This design was run with modified .lib files in place of the original ASAP7 PDK's. Gate delays, capacitances and power were changed (see the excerpt below), so these are not the results of the original ASAP7. The PDK's .lef, .gds and wire RC files are unchanged.

<file path="src/rtl/gty_quad_reset_sequencer.sv">
// Serial QPLL -> TX -> RX reset bring-up for NUM_QUADS GTY quads with per-phase timeouts.
// Optional: define GTY_SEQ_RETRY_EN to retry a timed-out quad up to three times before flagging it.
module gty_quad_reset_sequencer #(
    parameter int NUM_QUADS      = 2,
    parameter int CH_PER_QUAD    = 4,
    parameter int RESET_PULSE    = 16,
    parameter int TIMEOUT_CYCLES = 1000000
) (
    input  logic                             clk,
    input  logic                             rst_n,
    input  logic                             start_i,
    input  logic [NUM_QUADS-1:0]             qpll_lock_i,
    input  logic [NUM_QUADS*CH_PER_QUAD-1:0] tx_resetdone_i,
    input  logic [NUM_QUADS*CH_PER_QUAD-1:0] rx_resetdone_i,
    output logic [NUM_QUADS-1:0]             qpll_reset_o,
    output logic [NUM_QUADS-1:0]             gttxreset_o,
    output logic [NUM_QUADS-1:0]             gtrxreset_o,
    output logic                             busy_o,
    output logic                             done_o,
    output logic                             fail_o,
    output logic [NUM_QUADS-1:0]             fail_quad_o
);

    localparam int NCH     = NUM_QUADS * CH_PER_QUAD;
    localparam int IDX_W   = (NUM_QUADS > 1) ? $clog2(NUM_QUADS) : 1;
    localparam int CNT_MAX = (TIMEOUT_CYCLES > RESET_PULSE) ? TIMEOUT_CYCLES : RESET_PULSE;
    localparam int CNT_W   = $clog2(CNT_MAX + 1);

    localparam logic [IDX_W-1:0] LAST_IDX  = IDX_W'(NUM_QUADS - 1);
    localparam logic [CNT_W-1:0] PULSE_END = CNT_W'(RESET_PULSE - 1);
    localparam logic [CNT_W-1:0] WAIT_END  = CNT_W'(TIMEOUT_CYCLES - 1);

    typedef enum logic [3:0] {
        IDLE, PLL_RST, PLL_WAIT, TX_RST, TX_WAIT, RX_RST, RX_WAIT, NEXT, DONE
    } state_t;

    state_t               state, next_state;
    logic [CNT_W-1:0]     cnt;
    logic [IDX_W-1:0]     idx, next_idx;
    logic [NUM_QUADS-1:0] next_sel, fail_set;
    logic                 start_acc, done_set, done_clr, timeout, retry_ok;
    logic                 counting, pulse_end, wait_end;

    logic [NUM_QUADS-1:0] lock_meta, lock_sync;
    logic [NCH-1:0]       tx_meta, tx_sync, rx_meta, rx_sync;
    logic [NUM_QUADS-1:0] tx_ready, rx_ready;

    // NOTE: every clocked process uses <= so all flops sample pre-edge values, as hardware does.
    always_ff @(posedge clk or negedge rst_n) begin
        if (!rst_n) begin
            lock_meta <= '0;
            lock_sync <= '0;
            tx_meta   <= '0;
            tx_sync   <= '0;
            rx_meta   <= '0;
            rx_sync   <= '0;
        end else begin
            lock_meta <= qpll_lock_i;
            lock_sync <= lock_meta;
            tx_meta   <= tx_resetdone_i;
            tx_sync   <= tx_meta;
            rx_meta   <= rx_resetdone_i;
            rx_sync   <= rx_meta;
        end
    end

    always_comb begin
        for (int q = 0; q < NUM_QUADS; q++) begin
            tx_ready[q] = &tx_sync[q*CH_PER_QUAD +: CH_PER_QUAD];
            rx_ready[q] = &rx_sync[q*CH_PER_QUAD +: CH_PER_QUAD];
        end
    end

`ifdef GTY_SEQ_RETRY_EN
    logic [1:0] retry_cnt;

    assign retry_ok = (retry_cnt != 2'd3);

    // Shared by all quads: quads run serially and the count restarts on NEXT.
    always_ff @(posedge clk or negedge rst_n) begin
        if (!rst_n)
            retry_cnt <= '0;
        else if (start_acc || state == NEXT)
            retry_cnt <= '0;
        else if (timeout && retry_ok)
            retry_cnt <= retry_cnt + 1'b1;
    end
`else
    assign retry_ok = 1'b0;
`endif

    assign counting  = state inside {PLL_RST, PLL_WAIT, TX_RST, TX_WAIT, RX_RST, RX_WAIT};
    assign pulse_end = (cnt == PULSE_END);
    assign wait_end  = (cnt == WAIT_END);

    always_ff @(posedge clk or negedge rst_n) begin
        if (!rst_n) state <= IDLE;
        else        state <= next_state;
    end

    // NOTE: every output of this block gets a default first, so no path leaves one unassigned (no latch).
    always_comb begin
        next_state = state;
        next_idx   = idx;
        fail_set   = '0;
        start_acc  = 1'b0;
        done_set   = 1'b0;
        done_clr   = 1'b0;
        timeout    = 1'b0;

        unique case (state)
            IDLE: if (start_i) begin
                next_state = PLL_RST;
                next_idx   = '0;
                start_acc  = 1'b1;
            end
            PLL_RST:  if (pulse_end) next_state = PLL_WAIT;
            PLL_WAIT: if (lock_sync[idx]) next_state = TX_RST;
                      else if (wait_end)  timeout = 1'b1;
            TX_RST:   if (pulse_end) next_state = TX_WAIT;
            TX_WAIT:  if (tx_ready[idx]) next_state = RX_RST;
                      else if (wait_end) timeout = 1'b1;
            RX_RST:   if (pulse_end) next_state = RX_WAIT;
            RX_WAIT:  if (rx_ready[idx]) next_state = NEXT;
                      else if (wait_end) timeout = 1'b1;
            NEXT: if (idx == LAST_IDX) begin
                next_state = DONE;
                done_set   = 1'b1;
            end else begin
                next_state = PLL_RST;
                next_idx   = idx + 1'b1;
            end
            DONE: if (start_i) begin
                next_state = PLL_RST;
                next_idx   = '0;
                start_acc  = 1'b1;
            end else begin
                // A quad that came up cleanly but has since lost lock is flagged; no re-run.
                fail_set = ~lock_sync & ~fail_quad_o;
                done_clr = |fail_set;
            end
            default: next_state = IDLE;
        endcase

        if (timeout) begin
            if (retry_ok) begin
                next_state = PLL_RST;
            end else begin
                next_state    = NEXT;
                fail_set[idx] = 1'b1;
            end
        end

        next_sel = NUM_QUADS'(1) << next_idx;
    end

    // Reset outputs are decoded from the next state so they line up exactly with the *_RST states.
    always_ff @(posedge clk or negedge rst_n) begin
        if (!rst_n) begin
            cnt          <= '0;
            idx          <= '0;
            fail_quad_o  <= '0;
            done_o       <= 1'b0;
            qpll_reset_o <= '1;
            gttxreset_o  <= '1;
            gtrxreset_o  <= '1;
        end else begin
            if (next_state != state) cnt <= '0;
            else if (counting)       cnt <= cnt + 1'b1;

            idx <= next_idx;

            if (start_acc) fail_quad_o <= '0;
            else           fail_quad_o <= fail_quad_o | fail_set;

            if (done_set)                   done_o <= 1'b1;
            else if (start_acc || done_clr) done_o <= 1'b0;

            qpll_reset_o <= (next_state == PLL_RST) ? next_sel : '0;
            gttxreset_o  <= (next_state == TX_RST)  ? next_sel : '0;
            gtrxreset_o  <= (next_state == RX_RST)  ? next_sel : '0;
        end
    end

    assign busy_o = !(state inside {IDLE, DONE});
    assign fail_o = (state == DONE) && (|fail_quad_o);

endmodule

</file>
<file path="config.mk">
export PLATFORM = asap7
export DESIGN_NAME = gty_quad_reset_sequencer
export DESIGN_NICKNAME = d
export VERILOG_FILES = /design/src/rtl/gty_quad_reset_sequencer.sv
export SDC_FILE = /design/constraint.sdc
export NUM_CORES = 1
export LEC_CHECK = 0
export ABC_CLOCK_PERIOD_IN_PS = 550
export BC_NLDM_LIB_FILES = /design/modified/asap7sc7p5t_AO_RVT_FF_nldm_211120.lib /design/modified/asap7sc7p5t_INVBUF_RVT_FF_nldm_220122.lib /design/modified/asap7sc7p5t_OA_RVT_FF_nldm_211120.lib /design/modified/asap7sc7p5t_SIMPLE_RVT_FF_nldm_211120.lib /design/modified/asap7sc7p5t_SEQ_RVT_FF_nldm_220123.lib
export BUFFER_PORTS_ARGS = -buffer_cell BUFx3_ASAP7_75t_R
export CORE_ASPECT_RATIO = 0.75
export CORE_MARGIN = 1.5
export CORE_UTILIZATION = 63
export CORNER = BC
export DETAILED_ROUTE_END_ITERATION = 8
export PLACE_DENSITY = 0.95
export SLEW_MARGIN = 10
export SYNTH_ARGS = -nofsm -noshare
export SYNTH_HDL_FRONTEND = slang
export SYNTH_SLANG_ARGS = --single-unit
</file>
<file path="constraint.sdc">
# times in ps, capacitances in fF
create_clock -name clk -period 550 [get_ports clk]
set_input_delay 27.5 -clock clk [delete_from_list [all_inputs] [get_ports clk]]
set_output_delay 27.5 -clock clk [all_outputs]
set_load 2 [all_outputs]
</file>
<file path="asap7_excerpts/config.mk">
# Excerpt of asap7/config.mk
# A value set with ?= is a default, which the design's own settings replace.
export DONT_USE_CELLS          = *x1p*_ASAP7* *xp*_ASAP7*
export DONT_USE_CELLS          += SDF* ICG*
export PLACE_DENSITY ?= 0.60
export MIN_ROUTING_LAYER       ?= M2
export MIN_CLK_ROUTING_LAYER   ?= M4
export MAX_ROUTING_LAYER       ?= M7
</file>
<file path="asap7_excerpts/tech.lef">
# Excerpt of asap7/lef/asap7_tech_1x_201209.lef
LAYER M2
  TYPE ROUTING ;
  DIRECTION HORIZONTAL ;
  WIDTH 0.018 ;
  PITCH 0.045 0.036 ;
END M2
LAYER M3
  TYPE ROUTING ;
  DIRECTION VERTICAL ;
  PITCH 0.036 ;
  WIDTH 0.018 ;
END M3
LAYER M4
  TYPE ROUTING ;
  DIRECTION HORIZONTAL ;
  PITCH 0.048 ;
  WIDTH 0.024 ;
END M4
LAYER M5
  TYPE ROUTING ;
  DIRECTION VERTICAL ;
  PITCH 0.048 ;
  WIDTH 0.024 ;
END M5
LAYER M6
  TYPE ROUTING ;
  DIRECTION HORIZONTAL ;
  PITCH 0.064 ;
  WIDTH 0.032 ;
END M6
LAYER M7
  TYPE ROUTING ;
  DIRECTION VERTICAL ;
  PITCH 0.064 ;
  WIDTH 0.032 ;
  TYPE ROUTING ;
  DIRECTION VERTICAL ;
END M7
# Excerpt of asap7/lef/asap7sc7p5t_28_R_1x_220121a.lef
SITE asap7sc7p5t
  CLASS CORE ;
  SIZE 0.054 BY 0.270 ;
END asap7sc7p5t
</file>
<file path="asap7_excerpts/setRC.tcl">
# Excerpt of asap7/setRC.tcl
# kohm/um and fF/um, for estimates until the routed wires are extracted.
set_layer_rc -layer M2 -resistance 4.62311E-02 -capacitance 1.84542E-01
set_layer_rc -layer M3 -resistance 3.63251E-02 -capacitance 1.53955E-01
set_layer_rc -layer M4 -resistance 2.03083E-02 -capacitance 1.89434E-01
set_layer_rc -layer M5 -resistance 1.93005E-02 -capacitance 1.71593E-01
set_layer_rc -layer M6 -resistance 1.18619E-02 -capacitance 1.76146E-01
set_layer_rc -layer M7 -resistance 1.25311E-02 -capacitance 1.47030E-01
set_wire_rc -signal -resistance 3.23151E-02 -capacitance 1.73323E-01
set_wire_rc -clock -resistance 5.13971E-02 -capacitance 1.44549E-01
</file>
<file path="asap7_excerpts/modified/cells.lib">
/* Modified .lib (not the original ASAP7 values) */
/* Excerpt of the modified library that the flow read. Cells: for some kinds of gate, the type with
   the most instances after synthesis (run 1). It also covers part of the worst setup path after
   layout (run 1). Some of that path's arcs have their delay table, with only the index points near
   the path's slews and loads. The other tables are samples, cut to their first index points. Units
   and nominal conditions, the same in each file, are given once. Other cells, attributes and tables
   are omitted. */
/* /design/modified/asap7sc7p5t_AO_RVT_FF_nldm_211120.lib (modified) */
library (asap7sc7p5t_AO_RVT_FF_nldm_211120) {
  delay_model : table_lookup;
  capacitive_load_unit (1,ff);
  leakage_power_unit : "1pW";
  time_unit : "1ps";
  voltage_unit : "1V";
  input_threshold_pct_fall : 50;
  input_threshold_pct_rise : 50;
  nom_voltage : 0.77;
  output_threshold_pct_fall : 50;
  output_threshold_pct_rise : 50;
  slew_lower_threshold_pct_fall : 10;
  slew_lower_threshold_pct_rise : 10;
  slew_upper_threshold_pct_fall : 90;
  slew_upper_threshold_pct_rise : 90;
  lu_table_template (delay_template_7x7_x1) {
    variable_1 : input_net_transition;
    variable_2 : total_output_net_capacitance;
  }
  cell (AO21x1_ASAP7_75t_R) {
    area : 0.08748;
    leakage_power () {
      value : 65.6121;
    }
    pin (Y) {
      direction : output;
      function : "(A1 * A2) + (B)";
      timing () {
        related_pin : "A1";
        timing_sense : positive_unate;
        timing_type : combinational;
        cell_rise (delay_template_7x7_x1) {
          index_1 ("5, 10");
          index_2 ("0.72, 1.44, 2.88");
          values ( \
            "15.2588, 18.0737, 23.1157", \
            "16.3453, 19.1648, 24.2001" \
          );
        }
      }
    }
    pin (A1) {
      direction : input;
      capacitance : 0.576607;
      rise_capacitance : 0.576607;
      fall_capacitance : 0.568785;
    }
    pin (A2) {
      direction : input;
      capacitance : 0.589781;
      rise_capacitance : 0.589781;
      fall_capacitance : 0.589621;
    }
    pin (B) {
      direction : input;
      capacitance : 0.590051;
      rise_capacitance : 0.582941;
      fall_capacitance : 0.590051;
    }
  }
}
/* /design/modified/asap7sc7p5t_INVBUF_RVT_FF_nldm_220122.lib (modified) */
library (asap7sc7p5t_INVBUF_RVT_FF_nldm_211120) {
  lu_table_template (delay_template_7x7_x1) {
    variable_1 : input_net_transition;
    variable_2 : total_output_net_capacitance;
  }
  power_lut_template (power_template_7x7_x1) {
    variable_1 : input_transition_time;
    variable_2 : total_output_net_capacitance;
  }
  cell (BUFx2_ASAP7_75t_R) {
    area : 0.0729;
    leakage_power () {
      value : 37.4008;
    }
    pin (Y) {
      direction : output;
      function : "A";
      timing () {
        related_pin : "A";
        timing_sense : positive_unate;
        timing_type : combinational;
        cell_rise (delay_template_7x7_x1) {
          index_1 ("5, 10, 20");
          index_2 ("1.44, 2.88, 5.76");
          values ( \
            "11.5497, 13.6312, 17.3222", \
            "12.9375, 15.0137, 18.7069", \
            "15.3969, 17.4602, 21.1441" \
          );
        }
      }
    }
    pin (A) {
      direction : input;
      capacitance : 0.398159;
      rise_capacitance : 0.398159;
      fall_capacitance : 0.397927;
    }
  }
  cell (INVx1_ASAP7_75t_R) {
    area : 0.04374;
    leakage_power () {
      value : 21.2005;
    }
    pin (Y) {
      direction : output;
      function : "!A";
      timing () {
        related_pin : "A";
        timing_sense : negative_unate;
        timing_type : combinational;
        cell_rise (delay_template_7x7_x1) {
          index_1 ("5, 10, 20");
          index_2 ("0.72, 1.44, 2.88");
          values ( \
            "8.28838, 11.4399, 17.6111", \
            "10.647, 14.1236, 20.267", \
            "13.985, 18.6029, 25.8796" \
          );
        }
      }
      internal_power () {
        related_pin : "A";
        rise_power (power_template_7x7_x1) {
          index_1 ("5, 10, 20");
          index_2 ("0.72, 1.44, 2.88");
          values ( \
            "0.148308, 0.152744, 0.156383", \
            "0.142795, 0.145465, 0.148167", \
            "0.144721, 0.145764, 0.146634" \
          );
        }
      }
    }
    pin (A) {
      direction : input;
      capacitance : 0.492276;
      rise_capacitance : 0.492248;
      fall_capacitance : 0.492276;
    }
  }
}
/* /design/modified/asap7sc7p5t_OA_RVT_FF_nldm_211120.lib (modified) */
library (asap7sc7p5t_OA_RVT_FF_nldm_211120) {
  lu_table_template (delay_template_7x7_x1) {
    variable_1 : input_net_transition;
    variable_2 : total_output_net_capacitance;
  }
  cell (OAI21x1_ASAP7_75t_R) {
    area : 0.11664;
    leakage_power () {
      value : 39.3771;
    }
    pin (Y) {
      direction : output;
      function : "(!A1 * !A2) + (!B)";
      timing () {
        related_pin : "A1";
        timing_sense : negative_unate;
        timing_type : combinational;
        cell_rise (delay_template_7x7_x1) {
          index_1 ("5, 10");
          index_2 ("0.72, 1.44");
          values ( \
            "9.3014, 11.6388", \
            "11.138, 13.4388" \
          );
        }
      }
    }
    pin (A1) {
      direction : input;
      capacitance : 1.11529;
      rise_capacitance : 1.11529;
      fall_capacitance : 1.10243;
    }
    pin (A2) {
      direction : input;
      capacitance : 0.971028;
      rise_capacitance : 0.969849;
      fall_capacitance : 0.971028;
    }
    pin (B) {
      direction : input;
      capacitance : 1.241;
      rise_capacitance : 1.24044;
      fall_capacitance : 1.241;
    }
  }
}
/* /design/modified/asap7sc7p5t_SIMPLE_RVT_FF_nldm_211120.lib (modified) */
library (asap7sc7p5t_SIMPLE_RVT_FF_nldm_250407) {
  lu_table_template (delay_template_7x7) {
    variable_1 : input_net_transition;
    variable_2 : total_output_net_capacitance;
  }
  power_lut_template (power_template_7x7) {
    variable_1 : input_transition_time;
    variable_2 : total_output_net_capacitance;
  }
  cell (AND2x4_ASAP7_75t_R) {
    area : 0.1458;
    pin (Y) {
      direction : output;
      function : "(A * B)";
      timing () {
        related_pin : "A";
        timing_sense : positive_unate;
        timing_type : combinational;
        cell_rise (delay_template_7x7) {
          index_1 ("10, 20, 40");
          index_2 ("2.88, 5.76");
          values ( \
            "23.7601, 27.6835", \
            "26.4316, 30.3781", \
            "30.2431, 34.2663" \
          );
        }
      }
    }
    pin (A) {
      direction : input;
      capacitance : 1.00418;
      rise_capacitance : 1.00418;
      fall_capacitance : 0.984055;
    }
    pin (B) {
      direction : input;
      capacitance : 0.967697;
      rise_capacitance : 0.965979;
      fall_capacitance : 0.967697;
    }
  }
  cell (AND3x1_ASAP7_75t_R) {
    area : 0.08748;
    cell_leakage_power : 52.8755;
    leakage_power () {
      value : 52.8755;
    }
    pin (Y) {
      direction : output;
      function : "(A * B * C)";
      internal_power () {
        related_pin : "C";
        rise_power (power_template_7x7) {
          index_1 ("5, 10");
          index_2 ("0.72, 1.44, 2.88");
          values ( \
            "0.220896, 0.226895, 0.234134", \
            "0.214383, 0.220317, 0.227578" \
          );
        }
      }
    }
    pin (A) {
      direction : input;
      capacitance : 0.581457;
      rise_capacitance : 0.580656;
      fall_capacitance : 0.581457;
    }
    pin (B) {
      direction : input;
      capacitance : 0.545078;
      rise_capacitance : 0.545078;
      fall_capacitance : 0.535136;
    }
    pin (C) {
      direction : input;
      capacitance : 0.574421;
      rise_capacitance : 0.574421;
      fall_capacitance : 0.563795;
    }
  }
  cell (AND3x2_ASAP7_75t_R) {
    area : 0.10206;
    pin (Y) {
      direction : output;
      function : "(A * B * C)";
      timing () {
        related_pin : "C";
        timing_sense : positive_unate;
        timing_type : combinational;
        cell_fall (delay_template_7x7) {
          index_1 ("20, 40, 80, 160");
          index_2 ("2.88, 5.76");
          values ( \
            "31.6978, 37.5539", \
            "39.3098, 45.2926", \
            "49.7352, 55.9295", \
            "64.0916, 70.7316" \
          );
        }
      }
    }
    pin (A) {
      direction : input;
      capacitance : 0.582172;
      rise_capacitance : 0.581406;
      fall_capacitance : 0.582172;
    }
    pin (B) {
      direction : input;
      capacitance : 0.544978;
      rise_capacitance : 0.544978;
      fall_capacitance : 0.535202;
    }
    pin (C) {
      direction : input;
      capacitance : 0.574511;
      rise_capacitance : 0.574511;
      fall_capacitance : 0.563972;
    }
  }
  cell (NAND2x1_ASAP7_75t_R) {
    area : 0.08748;
    cell_leakage_power : 47.4648;
    leakage_power () {
      value : 47.4648;
    }
    pin (Y) {
      direction : output;
      function : "(!A) + (!B)";
      timing () {
        related_pin : "A";
        timing_sense : negative_unate;
        timing_type : combinational;
        cell_rise (delay_template_7x7) {
          index_1 ("5, 10");
          index_2 ("0.72, 1.44, 2.88");
          values ( \
            "7.057, 8.87905, 12.4209", \
            "8.54852, 10.3815, 13.9474" \
          );
        }
      }
    }
    pin (A) {
      direction : input;
      capacitance : 1.0574;
      rise_capacitance : 1.0574;
      fall_capacitance : 1.0244;
    }
    pin (B) {
      direction : input;
      capacitance : 1.05894;
      rise_capacitance : 1.05736;
      fall_capacitance : 1.05894;
    }
  }
  cell (NOR2x1_ASAP7_75t_R) {
    area : 0.08748;
    cell_leakage_power : 40.3682;
    leakage_power () {
      value : 40.3682;
    }
    pin (Y) {
      direction : output;
      function : "(!A * !B)";
      timing () {
        related_pin : "A";
        timing_sense : negative_unate;
        timing_type : combinational;
        cell_rise (delay_template_7x7) {
          index_1 ("5, 10, 20");
          index_2 ("0.72, 1.44");
          values ( \
            "9.6102, 12.2858", \
            "11.3364, 14.0974", \
            "13.5603, 16.8522" \
          );
        }
      }
    }
    pin (A) {
      direction : input;
      capacitance : 0.947813;
      rise_capacitance : 0.915893;
      fall_capacitance : 0.947813;
    }
    pin (B) {
      direction : input;
      capacitance : 0.960645;
      rise_capacitance : 0.960645;
      fall_capacitance : 0.95894;
    }
  }
  cell (OR3x1_ASAP7_75t_R) {
    area : 0.08748;
    cell_leakage_power : 53.1489;
    leakage_power () {
      value : 53.1489;
    }
    pin (Y) {
      direction : output;
      function : "(A) + (B) + (C)";
      timing () {
        related_pin : "C";
        timing_sense : positive_unate;
        timing_type : combinational;
        cell_fall (delay_template_7x7) {
          index_1 ("40, 80");
          index_2 ("0.72, 1.44, 2.88");
          values ( \
            "33.3476, 36.8834, 42.7569", \
            "38.6842, 42.3645, 48.411" \
          );
        }
      }
    }
    pin (A) {
      direction : input;
      capacitance : 0.522956;
      rise_capacitance : 0.522956;
      fall_capacitance : 0.521974;
    }
    pin (B) {
      direction : input;
      capacitance : 0.49055;
      rise_capacitance : 0.481168;
      fall_capacitance : 0.49055;
    }
    pin (C) {
      direction : input;
      capacitance : 0.517014;
      rise_capacitance : 0.50653;
      fall_capacitance : 0.517014;
    }
  }
  cell (OR4x1_ASAP7_75t_R) {
    area : 0.10206;
    pin (Y) {
      direction : output;
      function : "(A) + (B) + (C) + (D)";
      timing () {
        related_pin : "C";
        timing_sense : positive_unate;
        timing_type : combinational;
        cell_fall (delay_template_7x7) {
          index_1 ("20, 40, 80");
          index_2 ("2.88, 5.76, 11.52, 23.04");
          values ( \
            "47.2308, 57.8503, 76.7724, 112.88", \
            "51.4418, 62.1743, 81.1402, 117.252", \
            "57.9772, 68.9309, 88.262, 124.584" \
          );
        }
      }
    }
    pin (A) {
      direction : input;
      capacitance : 0.525544;
      rise_capacitance : 0.525544;
      fall_capacitance : 0.524304;
    }
    pin (B) {
      direction : input;
      capacitance : 0.490916;
      rise_capacitance : 0.481715;
      fall_capacitance : 0.490916;
    }
    pin (C) {
      direction : input;
      capacitance : 0.489867;
      rise_capacitance : 0.479733;
      fall_capacitance : 0.489867;
    }
    pin (D) {
      direction : input;
      capacitance : 0.504354;
      rise_capacitance : 0.493336;
      fall_capacitance : 0.504354;
    }
  }
  cell (OR5x1_ASAP7_75t_R) {
    area : 0.11664;
    pin (Y) {
      direction : output;
      function : "(A) + (B) + (C) + (D) + (E)";
      timing () {
        related_pin : "E";
        timing_sense : positive_unate;
        timing_type : combinational;
        cell_fall (delay_template_7x7) {
          index_1 ("20, 40");
          index_2 ("2.88, 5.76, 11.52");
          values ( \
            "56.4452, 67.8108, 87.5532", \
            "59.6583, 71.0662, 90.8192" \
          );
        }
      }
    }
    pin (A) {
      direction : input;
      capacitance : 0.453872;
      rise_capacitance : 0.453872;
      fall_capacitance : 0.452349;
    }
    pin (B) {
      direction : input;
      capacitance : 0.417982;
      rise_capacitance : 0.408867;
      fall_capacitance : 0.417982;
    }
    pin (C) {
      direction : input;
      capacitance : 0.416379;
      rise_capacitance : 0.406822;
      fall_capacitance : 0.416379;
    }
    pin (D) {
      direction : input;
      capacitance : 0.416704;
      rise_capacitance : 0.406404;
      fall_capacitance : 0.416704;
    }
    pin (E) {
      direction : input;
      capacitance : 0.449319;
      rise_capacitance : 0.438363;
      fall_capacitance : 0.449319;
    }
  }
  cell (TIEHIx1_ASAP7_75t_R) {
    area : 0.04374;
    cell_leakage_power : 0.510259;
    leakage_power () {
      value : 0.510259;
    }
    pin (H) {
      direction : output;
      function : "1";
    }
  }
  cell (XOR2x2_ASAP7_75t_R) {
    area : 0.16038;
    cell_leakage_power : 102.518;
    leakage_power () {
      value : 102.518;
    }
    pin (Y) {
      direction : output;
      function : "(A * !B) + (!A * B)";
      timing () {
        related_pin : "B";
        timing_sense : non_unate;
        timing_type : combinational;
        cell_rise (delay_template_7x7) {
          index_1 ("5, 10, 20");
          index_2 ("1.44, 2.88");
          values ( \
            "30.1705, 33.4956", \
            "32.248, 35.5826", \
            "36.0074, 39.3391" \
          );
        }
      }
    }
    pin (A) {
      direction : input;
      capacitance : 0.995826;
      rise_capacitance : 0.918719;
      fall_capacitance : 0.995826;
    }
    pin (B) {
      direction : input;
      capacitance : 1.08174;
      rise_capacitance : 1.08174;
      fall_capacitance : 1.0752;
    }
  }
}
/* /design/modified/asap7sc7p5t_SEQ_RVT_FF_nldm_220123.lib (modified) */
library (asap7sc7p5t_SEQ_RVT_FF_nldm_220123) {
  lu_table_template (delay_template_7x7) {
    variable_1 : input_net_transition;
    variable_2 : total_output_net_capacitance;
  }
  power_lut_template (passive_power_template_7x1) {
    variable_1 : input_transition_time;
  }
  cell (DFFASRHQNx1_ASAP7_75t_R) {
    area : 0.37908;
    leakage_power () {
      value : 83.8952;
    }
    pin (QN) {
      direction : output;
      function : "IQN";
      timing () {
        related_pin : "CLK";
        timing_sense : non_unate;
        timing_type : rising_edge;
        cell_fall (delay_template_7x7) {
          index_1 ("10, 20, 40");
          index_2 ("5.76, 11.52, 23.04");
          values ( \
            "53.8702, 68.3179, 94.0872", \
            "56.4789, 70.9241, 96.6884", \
            "60.3341, 74.7882, 100.584" \
          );
        }
      }
    }
    pin (CLK) {
      direction : input;
      capacitance : 0.352206;
      rise_capacitance : 0.352206;
      fall_capacitance : 0.352071;
      internal_power () {
        when : "(!D * !RESETN * !SETN * !QN)";
        rise_power (passive_power_template_7x1) {
          index_1 ("5, 10, 20");
          values ( \
            "0.351225, 0.346143, 0.341221" \
          );
        }
      }
    }
    pin (D) {
      direction : input;
      capacitance : 0.4364;
      rise_capacitance : 0.4364;
      fall_capacitance : 0.434358;
    }
    pin (RESETN) {
      direction : input;
      capacitance : 0.562036;
      rise_capacitance : 0.562036;
      fall_capacitance : 0.560212;
    }
    pin (SETN) {
      direction : input;
      capacitance : 0.815122;
      rise_capacitance : 0.813477;
      fall_capacitance : 0.815122;
    }
    ff (IQN,IQNN) {
      clear : "!SETN";
      clocked_on : "CLK";
      next_state : "!D";
      preset : "!RESETN";
    }
  }
}
</file>
The following results are with the modified .lib, not the original.
==> Cells and area after synthesis (run 1), for the excerpt's cell types <==
{ "synth_cells_by_type": {"columns": ["cell", "n", "total_area_um2"], "rows": [
  ["DFFASRHQNx1", 70, 26.536],
  ["INVx1", 37, 1.618],
  ["AND3x1", 19, 1.662],
  ["OR3x1", 13, 1.137],
  ["OAI21x1", 11, 1.283],
  ["XOR2x2", 9, 1.443],
  ["AO21x1", 9, 0.787],
  ["BUFx2", 8, 0.583],
  ["OR4x1", 7, 0.714],
  ["NOR2x1", 7, 0.612],
  ["NAND2x1", 6, 0.525],
  ["OR5x1", 4, 0.467],
  ["AND2x4", 1, 0.146],
  ["AND3x2", 1, 0.102],
  ["TIEHIx1", 1, 0.044],
  ["types not in the excerpt (15)", 57, 5.832],
  ["all cells", 260, 43.492]
]} }

==> Cell delays on the worst setup path of the routed design (run 1) <==
With extracted wires. A load is pins plus wire; the timer also models wire resistance, so a delay can differ from the table's value at that load.
{ "layout_launch": {"path_kind": "flip-flop to flip-flop", "launch_clk_at_ps": 37.1} }
{ "layout_path_arcs": {"columns": ["cell", "pins", "edge_in_out", "wire_delay_in_ps", "input_transition_ps", "output_load_fF", "cell_delay_ps"], "rows": [
  ["DFFASRHQNx1", "CLK -> QN", "rise -> fall", 0.0, 19.3, 7.54, 60.2],
  ["AND3x2", "C -> Y", "fall -> fall", 1.4, 48.0, 4.99, 45.6],
  ["OR4x1", "C -> Y", "fall -> fall", 0.1, 26.1, 6.04, 59.9],
  ["OR4x1", "C -> Y", "fall -> fall", 0.3, 50.2, 3.96, 57.0],
  ["OR5x1", "E -> Y", "fall -> fall", 0.1, 37.0, 5.54, 69.4],
  ["OR3x1", "C -> Y", "fall -> fall", 0.5, 49.5, 1.79, 39.6],
  ["XOR2x2", "B -> Y", "fall -> rise", 0.1, 19.8, 1.07, 35.0],
  ["AND2x4", "A -> Y", "rise -> rise", 0.1, 10.1, 0.49, 20.5]
]} }
{ "layout_path_end": {"arrival_time_ps": 427.0, "required_time_ps": 573.8, "path_slack_ps": 146.8} }

The following results are with the modified .lib, not the original.
==> impl_metrics.yaml, run 1 <==
run_status:
  status: "complete, no violations"
sta:
  period_minus_slack_ps: 403
  rsz0062_at_grt: "no"
  drv_slew: 0
  finalCritPeriodShare: 0.733
  worst_pin_slew_ps: 145
  tns_ps: 0
  fmax_mhz: 2480
  fin_skew_ps: 4.01
  setup_viol: 0
  slew_headroom: 0.547
  hold_viol: 0
flow_run:
  maxCapViolCount: 0
routing:
  ant_nets: 0
  drc: 0
  vias_per_cell: 6.69
  drt-total-wl_um: 919
  drt_iter0_drc: 147
  first_pass_iters: 4
  vias: 3012
  wire_per_inst_um: 2.04
clock_tree:
  clk_pin_slew_ps: 20
  cts_setup_buffers: 0
  clock_sinks: 70
  clockBufferDepth: 2
  cts_tree: "done"
  cts_inserted_buffers: 9
  cts-root-buf: "BUFx2"
  clock_latency_ps: 38
  h-tree-depth: 3
critical_path:
  cp_cell_sequence: "AND3x2 > OR4x1 > OR4x1 > OR5x1 > OR3x1 > XOR2x2 > AND2x4"
  crit_start: "state[0]$_DFF_PN0_"
  path_class: "reg -> reg"
  crit_path_frequent_cell: "OR4x1"
  slowest_stage: "OR5x1"
  r2r_start: "state[0]$_DFF_PN0_"
  slowest_delay_ps: 69
  arrival_ps: 427
  cp-end-kind: "flip-flop"
  crit_path_start_kind: "flip-flop"
  required_ps: 574
  r2r_setup_slack_ps: 147
  cp_max_fo: 9
die:
  initial_core_util: 0.648
  rows: 26
  fp.coreArea_sq_um: 67.1
  die_h_um: 10.2
  die_w_um: 12.6
  die_area_sq_um: 128
  ioPinCount: 32
logic_synthesis:
  synth_ff_type: "DFFASRHQNx1"
  syn_area_sq_um: 43.5
  ys_types: 30
  synth_seq_cells: 70
  synth.avg_cell_area_sq_um: 0.167
  synth_simple_gate_area_frac: 0.194
  postSynthCellCount: 260
  async_flop_share: 1.00
  synth-seq-area-share: 0.610
  synth_compound_area_frac: 0.0972
  synth_comb_area_leader: "simple AND/OR/NAND/NOR gates"
  synth_fa_ha_area_frac: 0
  synthXorXnorAreaFrac: 0.0332
  synth_warnings: 1
cells_and_area:
  n_antenna_cell: 0
  area_growth_pct: 24.6
  mostFrequentLayoutCells: "70 x DFFASRHQNx1, 70 x TIEHIx1, 46 x BUFx2, 37 x INVx1, 31 x BUFx3"
  drive_gt1_frac: 0.309
  finish.instance_area_sq_um: 54.2
  final_nets: 414
global_route:
  grt_usage: 0.0896
  overflow: 0
  grt_pass1_vias: 2784
  grt_pass1_wl_mm: 1.42
  grt_max_degree: 71
power_and_ir_drop:
  power_density_nw_per_um2: 6980
  power.total_w: 0.000378
  ir_drop_mv: 2.46
  power.leakage_nw: 14.2
place:
  hpwlAfterDp_um: 551
  postPlaceCellArea_sq_um: 49.6
  gp_congestion: 0.593
  io_buffer_count: 31
hold_path:
  hp-class: "in -> async"
[registers in the layout, summed over array words and instances (netlist names)]
| name | cells |
|---|---|
| cnt | 20 |
| tx_sync | 8 |
| lock_meta | 2 |
| gtrxreset_o | 2 |
| gttxreset_o | 2 |
| lock_sync | 2 |
| qpll_reset_o | 2 |
| rx_sync | 8 |
| rx_meta | 8 |
| done_o | 1 |
| state | 4 |
| fail_quad_o | 2 |
| idx | 1 |
| tx_meta | 8 |
[worst paths after layout]
check / end / cells past startpoint
min in group clk: lock_meta[1]$_DFF_PN0_ / 3
worst max-delay path: cnt[18]$_DFFE_PN0P_ / 7
worst min register to register: tx_sync[2]$_DFF_PN0_ / 1
max in group asynchronous: gtrxreset_o[1]$_DFF_PN1_ / 1
worst max register to register: cnt[18]$_DFFE_PN0P_ / 7
worst min-delay path: cnt[9]$_DFFE_PN0P_ / 1
[layout make-up]
type | count | area (sq um)
sequential | 70 | 26.5
multi-input combinational | 137 | 14.1
fill | 221 | 12.9
timing repair buffer | 67 | 5.34
tie | 70 | 3.06
clock buffer | 13 | 1.69
inverter | 38 | 1.68
tap | 52 | 1.52
clock inverter | 3 | 0.292
[report_power, final]
group | total [W] | switching, W | leakage [nW] | internal [W]
Clock | 0.000106 | 0.0000576 | 0.756 | 0.0000489
Combinational | 0.0000907 | 0.0000531 | 10.0 | 0.0000376
Sequential | 0.000181 | 0.0000163 | 3.42 | 0.000165
[cells in the mapped netlist (2+ instances only)]
| master | instances | share of area |
|---|---|---|
| XOR2x2 | 9 | 0.033 |
| BUFx3 | 5 | 0.010 |
| OR5x1 | 4 | 0.011 |
| OR3x1 | 13 | 0.026 |
| OA21x2 | 5 | 0.012 |
| OA211x2 | 4 | 0.011 |
| NAND2x1 | 6 | 0.012 |
| AO221x1 | 2 | 0.0067 |
| AOI21x1 | 3 | 0.0080 |
| OR4x1 | 7 | 0.016 |
| INVx1 | 37 | 0.037 |
| OAI21x1 | 11 | 0.030 |
| BUFx2 | 8 | 0.013 |
| AND3x1 | 19 | 0.038 |
| OR2x2 | 4 | 0.0080 |
| AND2x2 | 15 | 0.030 |
| AO21x1 | 9 | 0.018 |
| NOR2x1 | 7 | 0.014 |
| AND4x1 | 11 | 0.026 |
| AO32x1 | 2 | 0.0054 |
| DFFASRHQNx1 | 70 | 0.61 |
[worst max-delay path, delay by kind of cell, from the launching register on]
kind | cells | cell delay [ps]
xor gates and xnor gates | 1 | 35
DFF | 1 | 60
and+or+nand+nor | 6 | 292
[routing by layer]
layer	wire length, um	vias up	global-route usage
M1	-	1063	-
M2	264	1592	0.179
M3	498	326	0.198
M4	132	29	0.0353
M5	22	2	0.0222
M6	0	0	0
M7	0	-	0
[kinds of logic after synthesis]
group	after synthesis
flip-flops	70
buffers and inverters	52
AND/OR/NAND/NOR	90
other	1
XOR/XNOR	9
AO/OA/AOI/OAI	38
[stage by stage]
step                      cells  setup WS (ps)  hold WS [ps]   util
after global routing        450            139          2.29  0.808
after floorplan             329            209          3.51      -
after global placement      398            163          27.1  0.739
final                       450            147          3.11  0.808
after CTS                   450            154          3.71  0.808
after detailed placement    398            159          27.2  0.739
[what timing repair did]
action                    in CTS  in global routing
hold buffers                  36                  0
resized for setup              0                  0
hold endpoints to repair      18                  0
Note: power is estimated with default switching activity, not from simulation.
==> inputs of run 2 (changes only) <==
ABC_CLOCK_PERIOD_IN_PS = 330   (was 550)
CORE_UTILIZATION = 53   (was 63)
PLACE_DENSITY = 0.88   (was 0.95)
clock period = 330 ps   (was 550 ps; I/O delays follow)
The following results are with the modified .lib, not the original.
==> run 2 against run 1 <==
Effect of this change: via count fell by 1.8%; sequential share of layout area fell by 2.0 points; combinational power rose by 90%; critical path depth rose by 2; wire length fell by 13%; largest cell class unchanged.
==> impl_metrics.yaml, run 2 (synthesis gave the netlist of run 1 again) <==
cells_and_area:
  final_cells: 487
  n_antenna_cell: 0
  mostFrequentLayoutCells: "70 x DFFASRHQNx1, 70 x TIEHIx1, 65 x BUFx2, 44 x BUFx3, 37 x INVx1"
  largest_register_ffs: 20
  area_growth_pct: 29.9
  final_nets: 447
  fin_util: 0.717
  drive_gt1_frac: 0.362
  top_register: "cnt"
clock_tree:
  cts-root-buf: "BUFx2"
  clockBufferDepth: 2
  cts_setup_buffers: 0
  cts_tree: "done"
  clock_latency_ps: 37
  clk_pin_slew_ps: 22
  cts_resized: 0
  clock_sinks: 70
  postCtsHoldBufs: 55
  cts_inserted_buffers: 9
  h-tree-depth: 3
routing:
  vias_per_cell: 6.07
  drt_iter0_drc: 79
  first_pass_iters: 3
  vias: 2958
  wire_per_inst_um: 1.65
  ant_nets: 0
  drc: 0
  drt-total-wl_um: 803
power_and_ir_drop:
  power_density_nw_per_um2: 10900
  seq_power_share: 0.473
  pwr-share-clk: 0.247
  p_int_w: 0.000401
  ir_drop_mv: 6.26
  power.leakage_nw: 15.1
  swShare: 0.349
  power_frac_comb: 0.280
  power_switching_w: 0.000215
sta:
  finalCritPeriodShare: 0.969
  hold_viol: 0
  setup_slack_ps: 10.1
  period_minus_slack_ps: 320
  drv_slew: 0
  fin_skew_ps: 3.72
  slew_headroom: 0.630
  fmax_mhz: 3130
  worst_pin_slew_ps: 118
  tns_ps: 0
  rsz0062_at_grt: "no"
  setup_viol: 0
  holdWs_ps: 5.28
critical_path:
  crit_path_start_kind: "flip-flop"
  slowest_stage: "DFFASRHQNx1"
  cp_max_fo: 20
  r2r_setup_slack_ps: 10
  r2r_end: "cnt[7]$_DFFE_PN0P_"
  arrival_ps: 345
  crit_start: "state[2]$_DFF_PN0_"
  r2r_start: "state[2]$_DFF_PN0_"
  slowest_delay_ps: 46
  required_ps: 355
  cp_cell_sequence: "BUFx3 > INVx1 > AND3x1 > AO221x1 > AO221x1 > OAI21x1 > AND4x1 > BUFx3 > AND3x1"
  reg2reg_depth: 9
  cp-end-kind: "flip-flop"
  path_class: "reg -> reg"
global_route:
  grt_usage: 0.0697
  overflow: 0
  grt_max_degree: 71
  grt_pass1_vias: 2831
  grt_pass1_wl_mm: 1.32
die:
  ioPinCount: 32
  die_h_um: 10.8
  die_w_um: 13.5
  rows: 28
  initial_core_util: 0.552
  fp.coreArea_sq_um: 78.8
  die_area_sq_um: 146
hold_path:
  hp-class: "in -> reg"
  hp-start: "rx_resetdone_i[1]"
  hold_depth: 4
  holdPathEnd: "rx_meta[1]$_DFF_PN0_"
run_status:
  status: "complete, no violations"
place:
  gp_congestion: 0.564
  hpwlAfterDp_um: 512
  io_buffer_count: 31
  place_inst: 415
  dpl_worst_slack_ps: 18.2
flow_run:
  maxCapViolCount: 0
run 2: cell count changes in the layout (fill, tap and decap cells not counted):
cell     delta
BUFx16f     -2
INVx6       +1
BUFx3      +13
BUFx2      +19
INVx3       -1
INVx5       +2
INVx2       +1
run 2: critical path: cells and delay by family, from the launching register on:
kind	cells	cell delay (ps)
AOI/OAI and AO/OA	3	85
buffers and inverters	3	64
DFF	1	46
and+or+nand+nor	3	107
run 2: power by group through the flow:
| stage | combinational (W) | sequential (W) | clock [W] |
|---|---|---|---|
| 2_1_floorplan | 0.000138 | 0.000293 | 0 |
| 5_1_grt | 0.000183 | 0.000292 | 0.000162 |
| 3_5_place_dp | 0.000161 | 0.000298 | 0 |
| 4_1_cts | 0.000171 | 0.000291 | 0.000152 |
| 6_report | 0.000172 | 0.000291 | 0.000152 |
| 3_3_place_gp | 0.000159 | 0.000297 | 0 |
run 2: stage by stage:
stage | area (sq um) | power, W
after CTS | 56.4 | 0.000614
after detailed placement | 50.9 | 0.000460
after floorplan | 46.5 | 0.000430
final | 56.5 | 0.000615
after global routing | 56.5 | 0.000637
after global placement | 50.9 | 0.000457
run 2: worst max path at each step:
stage                          endpoint  slack [ps]  cells past startpoint
floorplan           cnt[18]$_DFFE_PN0P_           2                     10
global route         cnt[7]$_DFFE_PN0P_           1                      9
finish               cnt[7]$_DFFE_PN0P_          10                      9
detailed placement  cnt[19]$_DFFE_PN0P_          18                      8
CTS                  cnt[7]$_DFFE_PN0P_          15                      9
global placement     cnt[5]$_DFFE_PN0P_          21                      8
run 2: layer usage:
metal | share of wire | wire, um | global-route usage
M2 | 0.34 | 271 | 0.146
M3 | 0.52 | 418 | 0.147
M4 | 0.11 | 91 | 0.0271
M5 | 0.026 | 21 | 0.0198
M6 | 0 | 0 | 0
M7 | 0 | 0 | 0
run 2: layout make-up:
type                    count  area, sq um
clock inverters             6        0.598
multi-input cells         137         14.1
flip-flops and latches     70         26.5
tie cells                  70         3.06
repair buffers            100         7.93
fillers                   337         22.3
well taps                  56         1.63
clock buffers              10        0.977
inverters                  38         1.68
==> inputs of run 3 (changes only) <==
ABC_AREA = 1   (was default)
CAP_MARGIN = 20   (was default)
CORE_UTILIZATION = 55   (was 53)
PLACE_DENSITY = 0.89   (was 0.88)
The following results are with the modified .lib, not the original.
==> run 3 against run 2 <==
Effect of this change: the run now ends with hold timing unresolved; sequential power up 7.2%; synthesized area grew 39%; sequential cell count is the same; total power rose by 35%; critical endpoint is now cnt[12]$_DFFE_PN0P_; die area increased by 25%; register-to-register slack gained 37 ps; non-clock buffer count fell by 10; hold slack lost 7.4 ps; core utilization shrank 4.4 points; critical path depth grew 2.
==> impl_metrics.yaml, run 3 <==
cells_and_area:
  fill_cells: 428
  top_register: "cnt"
  final_cells: 613
  n_antenna_cell: 0
  regArea_sq_um: 26.5
  mostFrequentLayoutCells: "70 x DFFASRHQNx1, 70 x TIEHIx1, 63 x INVx1, 55 x BUFx2, 52 x NAND2x1"
  drive_gt1_frac: 0.358
  finish.instance_area_sq_um: 72.6
  largest_register_ffs: 20
  area_growth_pct: 19.8
  multi_input_area_sq_um: 26.4
  final_nets: 563
routing:
  vias: 3593
  vias_per_cell: 5.86
  wl_m4_um: 104
  first_pass_iters: 3
  m2Wirelength_um: 354
  ant_nets: 0
  wire_per_inst_um: 1.61
  drt-total-wl_um: 988
  drt_iter0_drc: 51
  highest_layer: "M5"
  routed-wl-m3_um: 505
  drc: 0
logic_synthesis:
  synth_seq_cells: 70
  postSynthCellCount: 385
  post-synth-top-area-fraction: 0.438
  yosys.area.top_type: "DFFASRHQNx1"
  syn_area_sq_um: 60.6
  ys_types: 35
  yosysMostFrequentCell: "DFFASRHQNx1"
  async_flop_share: 1.00
  synth-seq-area-share: 0.438
  ys_top_cells_by_count: "70 x DFFASRHQNx1, 63 x INVx1, 52 x NAND2x1"
  synth.avg_cell_area_sq_um: 0.157
  synth_area_leaders: "DFFASRHQNx1 44%, NAND2x1 7.5%, NAND3x2 7.2%"
  synth_ff_type: "DFFASRHQNx1"
  synth_warnings: 1
die:
  fp.coreArea_sq_um: 108
  die_area_sq_um: 183
  rows: 33
  ioPinCount: 32
  die_w_um: 15.1
  die_h_um: 12.1
  initial_core_util: 0.562
critical_path:
  slowest_delay_ps: 65
  cp_cell_sequence: "NAND2x2 > INVx2 > NAND3x1 > NAND3x1 > NOR2x1 > NAND3x1 > OAI21x1 > NAND2x2 > BUFx3 > NAND3x2 > INVx4"
  arrival_ps: 310
  cp-end-kind: "flip-flop"
  cp_max_fo: 8
  crit_path_start_kind: "flip-flop"
  required_ps: 357
  crit_path_frequent_cell: "NAND3x1"
  slowest_stage: "DFFASRHQNx1"
  path_class: "reg -> reg"
hold_path:
  hp-class: "in -> async"
power_and_ir_drop:
  power_density_nw_per_um2: 11500
  power.total_w: 0.000833
  power.leakage_nw: 22.1
  ir_drop_mv: 4.02
place:
  io_buffer_count: 31
  postPlaceCellArea_sq_um: 66.5
  place_inst: 542
  hpwlAfterDp_um: 724
  gp_congestion: 0.540
clock_tree:
  cts-root-buf: "BUFx4"
  cts_inserted_buffers: 9
  clock_latency_ps: 39
  h-tree-depth: 3
  cts_tree: "done"
  cts_setup_buffers: 0
  clockBufferDepth: 2
  clock_sinks: 70
  cts_resized: 0
  clk_pin_slew_ps: 15
sta:
  hold_viol: 3
  setup_viol: 0
  period_minus_slack_ps: 283
  worst_pin_slew_ps: 128
  fmax_mhz: 3530
  holdWs_ps: -2.16
  fin_skew_ps: 2.45
  slew_headroom: 0.601
  tns_ps: 0
  drv_slew: 0
  rsz0062_at_grt: "no"
  finalCritPeriodShare: 0.858
global_route:
  grt_max_degree: 71
  grt_usage: 0.0709
  grt_pass1_wl_mm: 1.69
  grt_pass1_vias: 3526
  overflow: 0
run_status:
  violations: "hold timing"
  status: "finished with violations"
flow_run:
  maxCapViolCount: 0
## run 3: metrics by stage
stage | hold WS (ps) | util | setup slack (ps)
2_1_floorplan | -7.49 | - | 91.8
4_1_cts | 3.15 | 0.674 | 50.3
3_3_place_gp | 16.1 | 0.617 | 58.6
3_5_place_dp | 16.2 | 0.617 | 53.8
5_1_grt | 0.537 | 0.674 | 35.8
6_report | -2.16 | 0.674 | 46.8
## run 3: power by group
part | total, W | switching (W) | leakage (nW) | internal (W)
logic | 0.000354 | 0.000247 | 17.9 | 0.000107
registers | 0.000312 | 0.0000286 | 3.43 | 0.000283
clock network | 0.000166 | 0.000107 | 0.742 | 0.0000592
## run 3: layer usage
layer / track usage / vias up
M1: - / 1366
M2: 0.159 / 1992
M3: 0.145 / 211
M4: 0.0226 / 24
M5: 0.0194 / 0
M6: 0 / 0
M7: 0 / -
## run 3: path summary, 6_finish.rpt
check | startpoint | end | slack [ps] | cells after the start
min reg2reg | rx_meta[0]$_DFF_PN0_ | rx_sync[0]$_DFF_PN0_ | 31 | 1
min in group clk | tx_resetdone_i[1] | tx_meta[1]$_DFF_PN0_ | 5 | 4
max in group asynchronous | rst_n | gttxreset_o[0]$_DFF_PN1_ | 269 | 2
min | rst_n | cnt[12]$_DFFE_PN0P_ | -2 | 2
max | state[0]$_DFF_PN0_ | cnt[12]$_DFFE_PN0P_ | 47 | 11
max reg2reg | state[0]$_DFF_PN0_ | cnt[12]$_DFFE_PN0P_ | 47 | 11
## run 3: critical path: cells and delay by family (launching register included)
family	cells	cell delay, ps
AND/OR/NAND/NOR	7	124
flip-flops	1	65
AO/OA/AOI/OAI	1	15
buffers and inverters	3	56
## run 3: timing repair
| item | in CTS | in global routing |
|---|---|---|
| hold buffers | 55 | 0 |
| setup endpoints to repair | 0 | 0 |
| hold endpoints to repair | 82 | 0 |
## run 3: logic make-up after synthesis
group / count (synthesis) / synth area share
xor gates and xnor gates: 8 / 0.0214
buffers and inverters: 110 / 0.126
AOI/OAI and AO/OA: 29 / 0.0537
DFF: 70 / 0.438
other: 1 / 0.000722
and+or+nand+nor: 167 / 0.360
## run 3: area by class of cell
class                           instances  share of cell area
Sequential cell                        70               0.365
Clock buffer                            9              0.0127
Multi-Input combinational cell        204               0.363
Tap cell                               66              0.0265
Clock inverter                          7              0.0165
Inverter                               97              0.0761
Tie cell                               70              0.0422
Timing Repair Buffer                   90              0.0974
